===== config.mk =====
export PLATFORM = ihp-sg13g2
export DESIGN_NAME = jpeg_block_sequencer
export DESIGN_NICKNAME = d
export VERILOG_FILES = /design/src/rtl/jpeg_pkg.sv /design/src/rtl/jpeg_mcu_counter.sv /design/src/rtl/jpeg_block_sequencer.sv
export SDC_FILE = /design/constraint.sdc
export NUM_CORES = 1
export LEC_CHECK = 0
export BUFFER_PORTS_ARGS = -buffer_cell sg13g2_buf_2
export CAP_MARGIN = 20
export CORE_AREA = 18 18 81 84
export CTS_CLUSTER_SIZE = 4
export DETAILED_ROUTE_END_ITERATION = 7
export DIE_AREA = 0 0 99 102
export PLACE_DENSITY = 0.73
export SLEW_MARGIN = 20
export SYNTH_ARGS = -nofsm -noshare
export SYNTH_HDL_FRONTEND = slang
export SYNTH_SLANG_ARGS = --single-unit
export TNS_END_PERCENT = 50

===== constraint.sdc =====
create_clock -name clock -period 1.07 [get_ports clock]
set_input_delay 0.0535 -clock clock [delete_from_list [all_inputs] [get_ports clock]]
set_output_delay 0.0535 -clock clock [all_outputs]
set_load 0.01 [all_outputs]

===== src/rtl/jpeg_pkg.sv =====
// Shared definitions for the JPEG per-block sequencer.
// Contents:
//   seq_state_t          - block sequencer FSM states
//   COMP_Y/COMP_CB/COMP_CR - component ids reported on comp_id
//   BLOCK_ROWS           - rows in one 8x8 block
//   max_int              - helper for sizing counters from parameters
package jpeg_pkg;

    typedef enum logic [2:0] {
        ST_IDLE,
        ST_LOAD,
        ST_DCT,
        ST_DEND,
        ST_QUANT,
        ST_HSTART,
        ST_HWAIT,
        ST_DONE
    } seq_state_t;

    localparam logic [1:0] COMP_Y  = 2'd0;
    localparam logic [1:0] COMP_CB = 2'd1;
    localparam logic [1:0] COMP_CR = 2'd2;

    localparam int BLOCK_ROWS = 8;

    function automatic int max_int(input int a, input int b);
        return (a > b) ? a : b;
    endfunction

endpackage


===== src/rtl/jpeg_mcu_counter.sv =====
// Block index counter for one MCU (luma blocks, then Cb blocks, then Cr blocks).
// Ports:
//   clock, reset  - rising-edge clock, synchronous active-high reset (index -> 0)
//   advance       - step to the next block (asserted during the block's DONE cycle)
//   comp_id       - component of the current block (COMP_Y/COMP_CB/COMP_CR)
//   is_luminance  - current block is Y
//   mcu_end       - advance on the last block of the MCU; the index wraps to 0
module jpeg_mcu_counter
    import jpeg_pkg::*;
#(
    parameter int LUMA_BLOCKS   = 4,
    parameter int CHROMA_BLOCKS = 1
) (
    input  logic       clock,
    input  logic       reset,
    input  logic       advance,
    output logic [1:0] comp_id,
    output logic       is_luminance,
    output logic       mcu_end
);

    localparam int TOTAL = LUMA_BLOCKS + 2 * CHROMA_BLOCKS;
    localparam int B_W   = (TOTAL > 1) ? $clog2(TOTAL) : 1;

    logic [B_W-1:0] b;
    logic           last;

    assign last = (int'(b) == TOTAL - 1);

    always_ff @(posedge clock) begin
        if (reset) begin
            b <= '0;
        end else if (advance) begin
            b <= last ? '0 : b + B_W'(1);
        end
    end

    always_comb begin
        comp_id = COMP_Y;
        if (int'(b) >= LUMA_BLOCKS + CHROMA_BLOCKS) begin
            comp_id = COMP_CR;
        end else if (int'(b) >= LUMA_BLOCKS) begin
            comp_id = COMP_CB;
        end
    end

    assign is_luminance = (comp_id == COMP_Y);
    assign mcu_end      = advance & last;

endmodule


===== src/rtl/jpeg_block_sequencer.sv =====
// Per-block control sequencer for the JPEG encode pipeline. For each accepted
// 8x8 block it walks LOAD -> DCT -> DEND -> QUANT -> HSTART -> HWAIT -> DONE,
// emitting one Moore strobe per phase, and supervises Huffman completion with
// a timeout. Component id / luminance come from the MCU layout counter.
// Ports:
//   clock, reset         - rising-edge clock, synchronous active-high reset
//   blk_valid/blk_ready  - block handshake (see below)
//   huffman_done         - Huffman finished; only looked at in HWAIT
//   load_enable          - input block buffer capture (LOAD)
//   dct_enable           - DCT run enable (DCT, DCT_LATENCY cycles)
//   dct_end_enable       - DCT result buffer capture (DEND)
//   matrix_row           - quantizer row select, min(q,7) in QUANT, else 0
//   zigzag_input_enable  - zigzag row write, 8 strobes once quantizer output is valid
//   huffman_start        - Huffman start pulse (HSTART)
//   is_luminance,comp_id - component of the current block
//   blk_done, mcu_end    - block completion pulse / last block of the MCU
//   err_timeout          - sticky Huffman timeout flag
//
// Handshake: a block transfers on a cycle where blk_valid and blk_ready are
// both 1. blk_ready is 1 only in IDLE and depends on state alone, so a
// blk_valid held high is taken on every IDLE cycle and there is no input to
// output combinational path.
module jpeg_block_sequencer
    import jpeg_pkg::*;
#(
    parameter int DCT_LATENCY   = 8,
    parameter int QUANT_LATENCY = 1,
    parameter int LUMA_BLOCKS   = 4,
    parameter int CHROMA_BLOCKS = 1,
    parameter int HUFF_TIMEOUT  = 1024
) (
    input  logic       clock,
    input  logic       reset,
    input  logic       blk_valid,
    output logic       blk_ready,
    input  logic       huffman_done,
    output logic       load_enable,
    output logic       dct_enable,
    output logic       dct_end_enable,
    output logic [7:0] matrix_row,
    output logic       zigzag_input_enable,
    output logic       huffman_start,
    output logic       is_luminance,
    output logic [1:0] comp_id,
    output logic       blk_done,
    output logic       mcu_end,
    output logic       err_timeout
);

    localparam int QUANT_LAST = BLOCK_ROWS - 1 + QUANT_LATENCY;
    localparam int CNT_MAX    = max_int(max_int(DCT_LATENCY, QUANT_LAST + 1), HUFF_TIMEOUT);
    localparam int CNT_W      = $clog2(CNT_MAX + 1);

    seq_state_t       state;
    seq_state_t       state_n;
    logic [CNT_W-1:0] cnt;       // cycles spent in the current state
    logic             timeout_hit;
    logic             advance;

    always_ff @(posedge clock) begin
        if (reset) begin
            state       <= ST_IDLE;
            cnt         <= '0;
            err_timeout <= 1'b0;
        end else begin
            state <= state_n;
            // Every state change restarts the per-state counter.
            if (state_n != state || state == ST_IDLE) begin
                cnt <= '0;
            end else begin
                cnt <= cnt + CNT_W'(1);
            end
            if (timeout_hit) begin
                err_timeout <= 1'b1;
            end
        end
    end

    always_comb begin
        state_n             = state;
        timeout_hit         = 1'b0;
        blk_ready           = 1'b0;
        load_enable         = 1'b0;
        dct_enable          = 1'b0;
        dct_end_enable      = 1'b0;
        matrix_row          = 8'd0;
        zigzag_input_enable = 1'b0;
        huffman_start       = 1'b0;
        blk_done            = 1'b0;
        unique case (state)
            ST_IDLE: begin
                blk_ready = 1'b1;
                if (blk_valid) state_n = ST_LOAD;
            end
            ST_LOAD: begin
                load_enable = 1'b1;
                state_n     = ST_DCT;
            end
            ST_DCT: begin
                dct_enable = 1'b1;
                if (int'(cnt) == DCT_LATENCY - 1) state_n = ST_DEND;
            end
            ST_DEND: begin
                dct_end_enable = 1'b1;
                state_n        = ST_QUANT;
            end
            ST_QUANT: begin
                // Row select saturates at the last row while the quantizer
                // pipeline drains; zigzag writes lag by QUANT_LATENCY.
                matrix_row = (int'(cnt) > BLOCK_ROWS - 1) ? 8'(BLOCK_ROWS - 1) : 8'(cnt);
                zigzag_input_enable = (int'(cnt) >= QUANT_LATENCY);
                if (int'(cnt) == QUANT_LAST) state_n = ST_HSTART;
            end
            ST_HSTART: begin
                huffman_start = 1'b1;
                state_n       = ST_HWAIT;
            end
            ST_HWAIT: begin
                // A done on the final allowed cycle wins over the timeout.
                if (huffman_done) begin
                    state_n = ST_DONE;
                end else if (int'(cnt) == HUFF_TIMEOUT - 1) begin
                    state_n     = ST_DONE;
                    timeout_hit = 1'b1;
                end
            end
            ST_DONE: begin
                blk_done = 1'b1;
                state_n  = ST_IDLE;
            end
            default: state_n = ST_IDLE;
        endcase
    end

    assign advance = (state == ST_DONE);

    jpeg_mcu_counter #(
        .LUMA_BLOCKS  (LUMA_BLOCKS),
        .CHROMA_BLOCKS(CHROMA_BLOCKS)
    ) u_mcu_counter (
        .clock       (clock),
        .reset       (reset),
        .advance     (advance),
        .comp_id     (comp_id),
        .is_luminance(is_luminance),
        .mcu_end     (mcu_end)
    );

endmodule

# After elaboration in Yosys (flattened, before gate mapping)
# Cells that the tools add are included.
# word_totals
reg_bits	18
inputBits	4
output_inout_bits	20
wordCells	48
# op_classes
n_addsub	2
n_lt_le_gt_ge	4
n_eq_ne	12
muxes	21
n_bitwise	1
reduce_logical	4
# op_table
cell	count
one-hot mux 3 bit (8 select lines)	1
2-to-1 mux 3 bit	6
2-to-1 mux 8 bit	2
== test 3 bit, second input constant	5
adder 11 x 1 -> 11 bit, second input constant	1
== test 11 bit, second input constant	1
== test 11 x 4 -> 1 bit, second input constant	1
== test 11 x 5 -> 1 bit, second input constant	1
>= comparator 11 x 1 -> 1 bit, second input constant	1
> comparator 11 x 3 -> 1 bit, second input constant	1
2-to-1 mux 1 bit	11
== test 3 x 2 -> 1 bit, second input constant	2
>= comparator 3 bit, second input constant	2
adder 3 x 1 -> 3 bit, second input constant	1
== test 3 x 1 -> 1 bit, second input constant	1
zero test 3 bit	1
inequality test 3 bit	1
zero test 2 bit	1
2-to-1 mux 2 bit	1
OR reduction 2 bit	1
AND 1 bit	1
logical OR 1 bit	1

# Logic depth before layout (Yosys ltp)
# Gate-level depths: netlist of run 1.
# depth
depth_word	7
depth_mapped	5
depth_no_buf	4

# Cells and area by module
# Synthesis of run 1 repeated with hierarchy kept, for this count alone.
# hier_totals
hier_cells	124
area_unflattened_um2	1921.4
# modules_own_cells
mod	instances	cells_per_inst	area_each_um2	seq_area_each_um2
jpeg_block_sequencer	1	105	1629.3	734.8
jpeg_mcu_counter	1	19	292.1	147.0

# Worst setup path before layout of run 1
# OpenSTA, ideal clock, no wires.
# synth_path
path_type	register to register
start	register cnt[1]
end	register cnt[10]
setup_ns	0.126
t_arrival_ns	0.833
required_time_ns	0.944
path_slack_ns	0.111
stages_incl_launch_ff	5
path_buffers	0
period_less_slack_ns	0.959
path_cell_list	dfrbpq_1 > nand3_1 > or4_1 > a21oi_2 > nor4_1
# synth_between
elab_chain_cells	7
elab_cells_between_ends	12
classes_between	1 x add/sub; 4 x eq/ne; 5 x mux; 2 x reduce/logical
# synth_lines
element	line_no	rtl
start, declared	jpeg_block_sequencer.sv:56	logic [CNT_W-1:0] cnt;
start signal, assigned	jpeg_block_sequencer.sv:71	cnt <= cnt + CNT_W'(1);
== test 11 bit	jpeg_block_sequencer.sv:122	end else if (int'(cnt) == HUFF_TIMEOUT - 1) begin
2-to-1 mux 3 bit	jpeg_block_sequencer.sv:122	
2-to-1 mux 3 bit	jpeg_block_sequencer.sv:120	if (huffman_done) begin
one-hot mux 3 bit (8 select lines)	jpeg_block_sequencer.sv:90	unique case (state)
inequality test 3 bit	jpeg_block_sequencer.sv:68	if (state_n != state || state == ST_IDLE) begin
logical OR 1 bit	jpeg_block_sequencer.sv:68	
OR reduction 2 bit (no line)	n/a	
# Parallel ways exist; a longest one is shown, timed or not.
# A chain may end at the register's enable or synchronous reset.

# Worst setup path after layout of run 1
# layout_path
start	register state[0]
end	register cnt[7]
# layout_between
elab_chain_cells	6
elab_cells_between_ends	17
classes_between	8 x eq/ne; 6 x mux; 3 x reduce/logical
# layout_lines
element	line_no	rtl
start, declared	jpeg_block_sequencer.sv:54	seq_state_t state;
start signal, assigned	jpeg_block_sequencer.sv:66	state <= state_n;
2-to-1 mux 3 bit	jpeg_block_sequencer.sv:122	
2-to-1 mux 3 bit	jpeg_block_sequencer.sv:120	
one-hot mux 3 bit (8 select lines)	jpeg_block_sequencer.sv:90	
inequality test 3 bit	jpeg_block_sequencer.sv:68	
logical OR 1 bit (*)	jpeg_block_sequencer.sv:68	
OR reduction 2 bit (no line) (*)	n/a	
# Mark *: on every way between the ends. The rest lies on a longest branch, timed or not.

==> out/results.ini, run 1 <==
[global_route]
grt_pass1_wl_mm=5.56
grtUsagemetal2=0.137
grtUsagemetal4=0.00188
grt_overflow=0
antenna_found_initial=0
grt_max_degree=9
top_usage_layer=Metal2
use_metal3=0.0721
track_usage=0.0511
grt_pass1_vias=951

[die]
core_area_um2=4010
die_area_um2=10100
taps=0
num_rows=17
die_w_um=99
die_h_um=102
start_util=0.477
ioPinCount=24

[layout]
drive_gt1_frac=0.264
area.growth.synth_to_final_pct=23.0
multi_input_area_um2=925
final_cell_mix=buf_2 (28), tiehi (18), nor3_1 (13), nor2_1 (12), inv_1 (12)
final_common_cell=buf_2
final_cell_area_um2=2350
fin_nets=178
antenna_cells=0
regArea_um2=896
fill_cells=232

[yosys]
seq_area_frac_synth=0.461
synth_simple_gate_area_share=0.289
synth-xor-area-share=0.0911
synthCells=126
synth_comb_area_leader=simple AND/OR/NAND/NOR gates
dominantRegCellSynth=dfrbpq_1
yosysUniqueCellTypes=27
synth_mux_area_frac=0
yosys_warnings=1
ys_ff_latch=18
avgSynthCellArea_um2=15.2
synth_area_um2=1910
synth_compound_gate_area_share=0.0740

[sta]
worst_slack_ns=0.0726
drv_fanout=0
max_slew_margin=0.924
period_share=0.932
hold_viol=0
min_period_ns=0.997
clock_skew_ns=0.00720
setup_viol=0
setup_tns_ns=0
tightest_slew_ns=0.190
holdWs_ns=0.0545
finalMaxSlewViolations=0
max_freq_mhz=1000

[power]
peakVddDrop_v=0.00443
p_leak_nw=111
p_sw_frac=0.160
seqPwrFrac=0.745
pwr-share-comb=0.057
clockPowerShare=0.198
power_density_nw_per_um2=528
p_switching_w=0.000199
total_power_w=0.00124
power.internal_w=0.00104

[critical_path]
critPathMaxFanout=8
regToRegEndpoint=cnt[7]$_SDFF_PP0_
worst_ep_arrival_time_ns=1.05
r2r_slack_ns=0.07
worstReg2RegStart=state[0]$_SDFF_PP0_
crit_type=reg -> reg
crit_required_ns=1.12
cp-end-kind=flop
ff2ff_path_depth=4
critPathLaunchType=flop

[detailed_routing]
ant_nets=0
wl_metal4_um=185
firstDrtPassIters=4
vias_per_cell=5.49
via_count=955
drtIter0Drc=57
wl_metal2_mm=1.96
wl_metal3_mm=1.33
drc=0
wl_mm=3.48
wire_per_inst_um=20.0

[cts]
h-tree-depth=2
cts_root_buffer=buf_2
clock-sinks=18
cts_made_buffers=5
cts_hold_buffers=0
clk_latency_ns=0.19
clockBufferDepth=2
cts_tree=done
clk_pin_slew_ns=0.06

[hold_path]
hp-class=in -> reg
hold_depth=2
holdPathEnd=state[1]$_SDFF_PP0_
hold_start=reset

[job]
drv_cap=0

[placed_design]
hpwl_mm=2.70
gp_congestion=0.436
dp_slack_ns=0.0274
placed_area_um2=2210
io_buffers=18

[status]
status=complete, no violations

## metrics by stage
| stage | utilization | std cells |
|---|---|---|
| after floorplan | - | 147 |
| after global placement | 0.550 | 165 |
| after detailed placement | 0.550 | 165 |
| after CTS | 0.567 | 173 |
| after global routing | 0.586 | 174 |
| final | 0.586 | 174 |
## power by group through the flow
| stage | Sequential, W | Clock (W) | Combinational, W |
|---|---|---|---|
| after CTS | 0.000922 | 0.000255 | 0.0000669 |
| after detailed placement | 0.000937 | 0 | 0.0000663 |
| after global placement | 0.000937 | 0 | 0.0000655 |
| after global routing | 0.000924 | 0.000289 | 0.0000785 |
| after floorplan | 0.000934 | 0 | 0.0000527 |
| final | 0.000925 | 0.000246 | 0.0000704 |
## synth_stat cells (2+ instances only)
master / number / area [µm²]
dfrbpq_1: 18 / 882
nor3_1: 15 / 136
nor2_1: 13 / 94.3
inv_1: 10 / 54.4
a21oi_1: 9 / 81.6
nand2_1: 9 / 65.3
xnor2_1: 9 / 131
buf_1: 5 / 36.3
nand4_1: 5 / 54.4
nor4_1: 5 / 54.4
and2_1: 3 / 27.2
nand2b_1: 3 / 27.2
xor2_1: 3 / 43.5
a21o_1: 2 / 25.4
and3_1: 2 / 25.4
buf_2: 2 / 18.1
nor2b_1: 2 / 18.1
or4_1: 2 / 29.0
## logic make-up (layout without fill, tap and decap cells)
family          after synthesis  after routing
compound gates               14             14
xor+xnor                     12             12
buf+inv                      19             46
flops                        18             18
other cells                   2             23
simple gates                 61             61
## flip-flops by register name, summed over array words and instances, names as in the netlist
| signal | cells |
|---|---|
| cnt | 11 |
| err_timeout | 1 |
| state | 3 |
| u_mcu_counter.b | 3 |
## what timing repair did
item                                    CTS  global route
pin swaps                                 2             4
gates resized for setup                   2            17
endpoints found under the setup margin    5            16
setup buffers                             1             1
## worst max-delay path by stage
stage / from / to / cells past startpoint
floorplan: cnt[1]$_SDFF_PP0_ / cnt[10]$_SDFF_PP0_ / 4
global placement: cnt[1]$_SDFF_PP0_ / state[0]$_SDFF_PP0_ / 5
detailed placement: cnt[1]$_SDFF_PP0_ / err_timeout$_SDFFE_PP0P_ / 5
CTS: cnt[1]$_SDFF_PP0_ / err_timeout$_SDFFE_PP0P_ / 5
global route: cnt[8]$_SDFF_PP0_ / matrix_row[2] / 5
finish: state[0]$_SDFF_PP0_ / cnt[7]$_SDFF_PP0_ / 4
## cell type report
| type | instances | share of cell area |
|---|---|---|
| clock buffer | 5 | 0.0193 |
| clock inverter | 2 | 0.00463 |
| inverter | 10 | 0.0231 |
| multi-input combinational | 87 | 0.394 |
| sequential | 18 | 0.381 |
| tie | 23 | 0.0710 |
| timing repair buffer | 29 | 0.107 |
## metal layers
metal | part of all wire | up-vias
Metal3 | 0.38 | 32
Metal1 | - | 505
Metal2 | 0.56 | 418
Metal5 | 0 | -
Metal4 | 0.053 | 0
## worst max-delay path, stage by stage, from the launching register on
cell and delay (ns):
dfrbpq_1 0.20, buf_2 0.11, or4_1 0.28, buf_2 0.15, nor3_1 0.12
No activity file was read; power rests on OpenSTA's default activity.
==> run 2, diff against run 1 <==
--- a/config.mk
+++ b/config.mk
@@ -15,5 +15,6 @@
 export SLEW_MARGIN = 20
 export SYNTH_ARGS = -nofsm -noshare
 export SYNTH_HDL_FRONTEND = slang
+export SYNTH_HIERARCHICAL = 1
 export SYNTH_SLANG_ARGS = --single-unit
 export TNS_END_PERCENT = 50
==> run 2 against run 1 <==
- synthesized cell count down 1.6%
- setup slack lost 0.026 ns
- via count is 4.3% higher
- cell count grew 5.7%
- design area grew 3.5%
- combinational power up 4.1%
- sequential power about the same
- count of clock-buffer cells in the layout unchanged
- global-route usage increased by 0.073 points
- hold slack got worse by 0.011 ns
- critical endpoint is now matrix_row[2]
- largest cell class unchanged
- largest power group unchanged
==> out/results.ini, run 2 <==
[yosys]
seq_area_frac_synth=0.459
yosys_warnings=4
yosysTopAreaCellShare=0.459
synth_area_um2=1920
synth.area.top_cells=dfrbpq_1 (46%), nor3_1 (6.6%), xnor2_1 (5.3%)
ys_top_cells_by_count=dfrbpq_1 (18), nor3_1 (14), nor2_1 (13)
yosysMostFrequentCell=dfrbpq_1
avgSynthCellArea_um2=15.5
dominantRegCellSynth=dfrbpq_1
ys_ff_latch=18
yosysUniqueCellTypes=29
yosysTopAreaCell=dfrbpq_1
synthCells=124

[critical_path]
path_buf_inv=1
crit_type=reg -> out
cp-end-kind=output port
critPathLaunchType=flop
crit_chain=nor4_2 -> nand2_2 -> nor2_1 -> a21oi_1 -> buf_2
worstReg2RegStart=cnt[4]$_SDFF_PP0_
crit_required_ns=1.02
cp.depth=5
crit_family=simple AND/OR/NAND/NOR gates
crit_slowest_cell=dfrbpq_2
crit_path_start=cnt[7]$_SDFF_PP0_
ff2ff_path_depth=4
max_stage_delay_ns=0.21
critPathMaxFanout=4
worst_ep_arrival_time_ns=0.97

[sta]
worst_slack_ns=0.0470
tightest_slew_ns=0.183
drv_fanout=0
clock_skew_ns=0.00674
max_freq_mhz=978
min_period_ns=1.02
setup_viol=0
rsz0062_at_grt=yes
holdWs_ns=0.0435
max_slew_margin=0.927
finalMaxSlewViolations=0
hold_viol=0
period_share=0.956

[global_route]
grt_overflow=0
grt_pass1_vias=907
grt_pass1_wl_mm=5.59
grt_max_degree=9
track_usage=0.0518
antenna_found_initial=0

[die]
num_rows=17
taps=0
start_util=0.479
core_area_um2=4010
die_area_um2=10100
die_w_um=99
ioPinCount=24
die_h_um=102

[detailed_routing]
ant_nets=0
vias_per_cell=5.41
drtIter0Drc=62
via_count=996
firstDrtPassIters=4
drc=0
wl_mm=3.73
wire_per_inst_um=20.3

[power]
power_density_nw_per_um2=512
p_leak_nw=105
peakVddDrop_v=0.00241

[placed_design]
gp_congestion=0.436
hpwl_mm=2.77
dp_slack_ns=0.0427
io_buffers=18

[layout]
reg_top3=cnt: 11 flops, state: 3 flops, u_mcu_counter/b: 3 flops
antenna_cells=0
fin_nets=188
final_cell_mix=buf_2 (29), tiehi (18), buf_1 (16), nor2_1 (13), nor3_1 (13)
largest_reg_flops=11
area.growth.synth_to_final_pct=26.6
final_core_util=0.607
regMostFlops=cnt
drive_gt1_frac=0.283
final_common_cell=buf_2

[status]
status=complete, no violations

[cts]
cts_hold_buffers=0
clockBufferDepth=2
cts_tree=done
cts_root_buffer=buf_2
clk_pin_slew_ns=0.06
clock-sinks=18
cts_made_buffers=5
h-tree-depth=2
clk_latency_ns=0.19

[job]
drv_cap=0

[hold_path]
hold_start=reset
hold_depth=2
hp-class=in -> reg

-- run 2: cell families after synthesis --
group | after synthesis | share of synthesized area
XOR/XNOR | 11 | 0.0831
buffers and inverters | 17 | 0.0727
AND/OR/NAND/NOR | 60 | 0.288
flip-flops | 18 | 0.459
multiplexers | 1 | 0.00944
AO/OA/AOI/OAI | 14 | 0.0765
other | 3 | 0.0113
-- run 2: worst paths after layout --
kind,end,slack (ns)
hold reg to reg,err_timeout$_SDFFE_PP0P_,0.30
setup / recovery,matrix_row[2],0.05
hold / removal,state[1]$_SDFF_PP0_,0.04
setup reg to reg,cnt[10]$_SDFF_PP0_,0.06
-- run 2: through the flow --
step / setup TNS [ns] / cells / total power, W / cell area (µm²)
floorplan: 0 / 144 / 0.000980 / 2070
global placement: 0 / 167 / 0.00100 / 2240
detailed placement: 0 / 167 / 0.00100 / 2240
CTS: -0.00878 / 174 / 0.00125 / 2320
global route: -0.135 / 184 / 0.00129 / 2430
finish: 0 / 184 / 0.00125 / 2430
-- run 2: cell type report --
type | instances | area, µm²
flip-flops and latches | 18 | 900
fillers | 234 | 1580
inverters | 9 | 49.0
clock buffers | 5 | 45.4
multi-input cells | 86 | 913
clock inverters | 2 | 10.9
tie cells | 23 | 167
repair buffers | 41 | 348
-- run 2: layer usage --
metal / global-route usage / wire, µm / share of wire
Metal2: 0.150 / 2230 / 0.60
Metal3: 0.0658 / 1390 / 0.37
Metal5: 0 / 0 / 0
Metal4: 0 / 112 / 0.030
-- run 2: report_power, final --
part / switching [W] / internal (W)
registers: 0.00000684 / 0.000918
logic: 0.0000440 / 0.0000293
clock network: 0.000150 / 0.0000985
-- run 2: repair_timing --
action | CTS | global route
endpoints found under the hold margin | 0 | 0
endpoints found under the setup margin | 5 | 14
pin swaps | 0 | 7
setup buffers | 0 | 10
gates resized for setup | 4 | 20
==> run 3, diff against run 2 <==
==> constraint.sdc (replaced) <==
create_clock -name clock -period 1.07 [get_ports clock]
set_input_delay 0.214 -clock clock [delete_from_list [all_inputs] [get_ports clock]]
set_output_delay 0.214 -clock clock [all_outputs]
set_load 0.01 [all_outputs]
==> run 3 against run 2 <==
- the flow now finishes with violations (negative setup slack)
- total power rose by 0.79%
- clock power rose by 2%
- clock skew fell by 0.0027 ns
- via count fell by 1.3%
- maximum frequency fell by 10%
- critical path depth did not move
- sequential power barely moved
- die area did not move
- combinational power rose by 6.1%
- non-clock buffer count rose by 4
- hold slack improved by 0.20 ns
- critical endpoint is now zigzag_input_enable
- largest power group unchanged
- highest routed layer unchanged
==> out/results.ini, run 3 (synthesis results as in run 2) <==
[status]
status=complete, but fails checks
violations=negative setup slack

[job]
drv_cap=0

[sta]
worst_slack_ns=-0.0712
tightest_slew_ns=0.201
max_slew_margin=0.920
clock_skew_ns=0.00404
period_share=1.07
setup_viol=6
min_period_ns=1.14
max_freq_mhz=876
hold_viol=0
rsz0062_at_grt=yes
drv_fanout=0
finalMaxSlewViolations=0

[global_route]
grt_max_degree=9
grtUsagemetal4=0
grt_pass1_vias=1025
use_metal3=0.0732
grt_overflow=0
grt_pass1_wl_mm=5.93
track_usage=0.0525
grtUsagemetal2=0.144
antenna_found_initial=0
top_usage_layer=Metal2

[cts]
clk_pin_slew_ns=0.06
h-tree-depth=2
cts_hold_buffers=0
cts_made_buffers=5
clockBufferDepth=2
cts_tree=done
clock-sinks=18
clk_latency_ns=0.19
cts_root_buffer=buf_2

[layout]
antenna_cells=0
fin_nets=192
area.growth.synth_to_final_pct=29.8
largest_reg_flops=11
fill_cells=234
final_cell_mix=buf_2 (27), buf_1 (20), tiehi (18), nor3_1 (13)
regMostFlops=cnt
multi_input_area_um2=918
final_cell_area_um2=2490
final_common_cell=buf_2
reg_top3=cnt: 11 flops, state: 3 flops, u_mcu_counter/b: 3 flops
drive_gt1_frac=0.266
regArea_um2=898

[critical_path]
max_stage_delay_ns=0.20
crit_required_ns=0.86
crit_chain=nor4_2 -> nand2_2 -> nor3_2 -> a21oi_1 -> buf_2
critPathLaunchType=flop
critPathMaxFanout=3
crit_type=reg -> out
crit_slowest_cell=dfrbpq_2
cp-end-kind=output port
worst_ep_arrival_time_ns=0.93

[placed_design]
placed_area_um2=2260
io_buffers=18
hpwl_mm=2.71
gp_congestion=0.436
dp_slack_ns=0.00597

[detailed_routing]
wl_mm=3.75
vias_per_cell=5.23
firstDrtPassIters=4
wire_per_inst_um=19.9
drc=0
ant_nets=0
drtIter0Drc=34
via_count=983

[die]
ioPinCount=24
start_util=0.479
num_rows=17
taps=0
die_h_um=102
core_area_um2=4010
die_w_um=99
die_area_um2=10100

[hold_path]
hp-class=in -> reg

[power]
power_density_nw_per_um2=503
p_leak_nw=102
peakVddDrop_v=0.00368

## run 3: where the power goes
group           total, W  internal [W]  switching, W
Clock           0.000253     0.0000987      0.000154
Sequential      0.000926      0.000918    0.00000816
Combinational  0.0000778     0.0000336     0.0000441
## run 3: repair_timing
action | in CTS | in global routing
cloned | 0 | 0
setup endpoints to repair | 7 | 19
pin swaps | 3 | 5
resized for setup | 9 | 14
setup buffers | 4 | 9
## run 3: worst max-delay path, delay by kind of cell (launching register included)
family                 cells  cell delay, ns
buffers and inverters      1            0.09
AND/OR/NAND/NOR            3            0.36
AO/OA/AOI/OAI              1            0.08
flip-flops                 1            0.20
## run 3: worst paths after layout
| path | from | to | slack [ns] | depth (start not counted) |
|---|---|---|---|---|
| worst max-delay path | cnt[7]$_SDFF_PP0_ | zigzag_input_enable | -0.07 | 5 |
| worst min-delay path | huffman_done | err_timeout$_SDFFE_PP0P_ | 0.25 | 3 |
| worst max register to register | cnt[3]$_SDFF_PP0_ | state[0]$_SDFF_PP0_ | -0.02 | 5 |
| worst min register to register | err_timeout$_SDFFE_PP0P_ | err_timeout$_SDFFE_PP0P_ | 0.30 | 2 |
## run 3: area by class of cell
type	instances	share of cell area
multi-input cells	86	0.368
flip-flops and latches	18	0.360
clock buffers	5	0.0182
inverters	9	0.0196
clock inverters	2	0.00436
repair buffers	45	0.163
tie cells	23	0.0669
## run 3: stage by stage
step / power (W) / hold slack (ns) / utilization / TNS, ns / cells
finish: 0.00126 / 0.247 / 0.622 / -0.253 / 188
global route: 0.00130 / 0.243 / 0.622 / -1.19 / 188
CTS: 0.00125 / 0.242 / 0.593 / -0.213 / 180
detailed placement: 0.00100 / 0.290 / 0.563 / 0 / 169
global placement: 0.00100 / 0.285 / 0.563 / 0 / 169
floorplan: 0.000980 / 0.264 / - / 0 / 144
## run 3: layer usage
layer | routed length, µm | up-vias
Metal1 | - | 529
Metal2 | 2290 | 444
Metal3 | 1410 | 10
Metal4 | 45 | 0
Metal5 | 0 | -
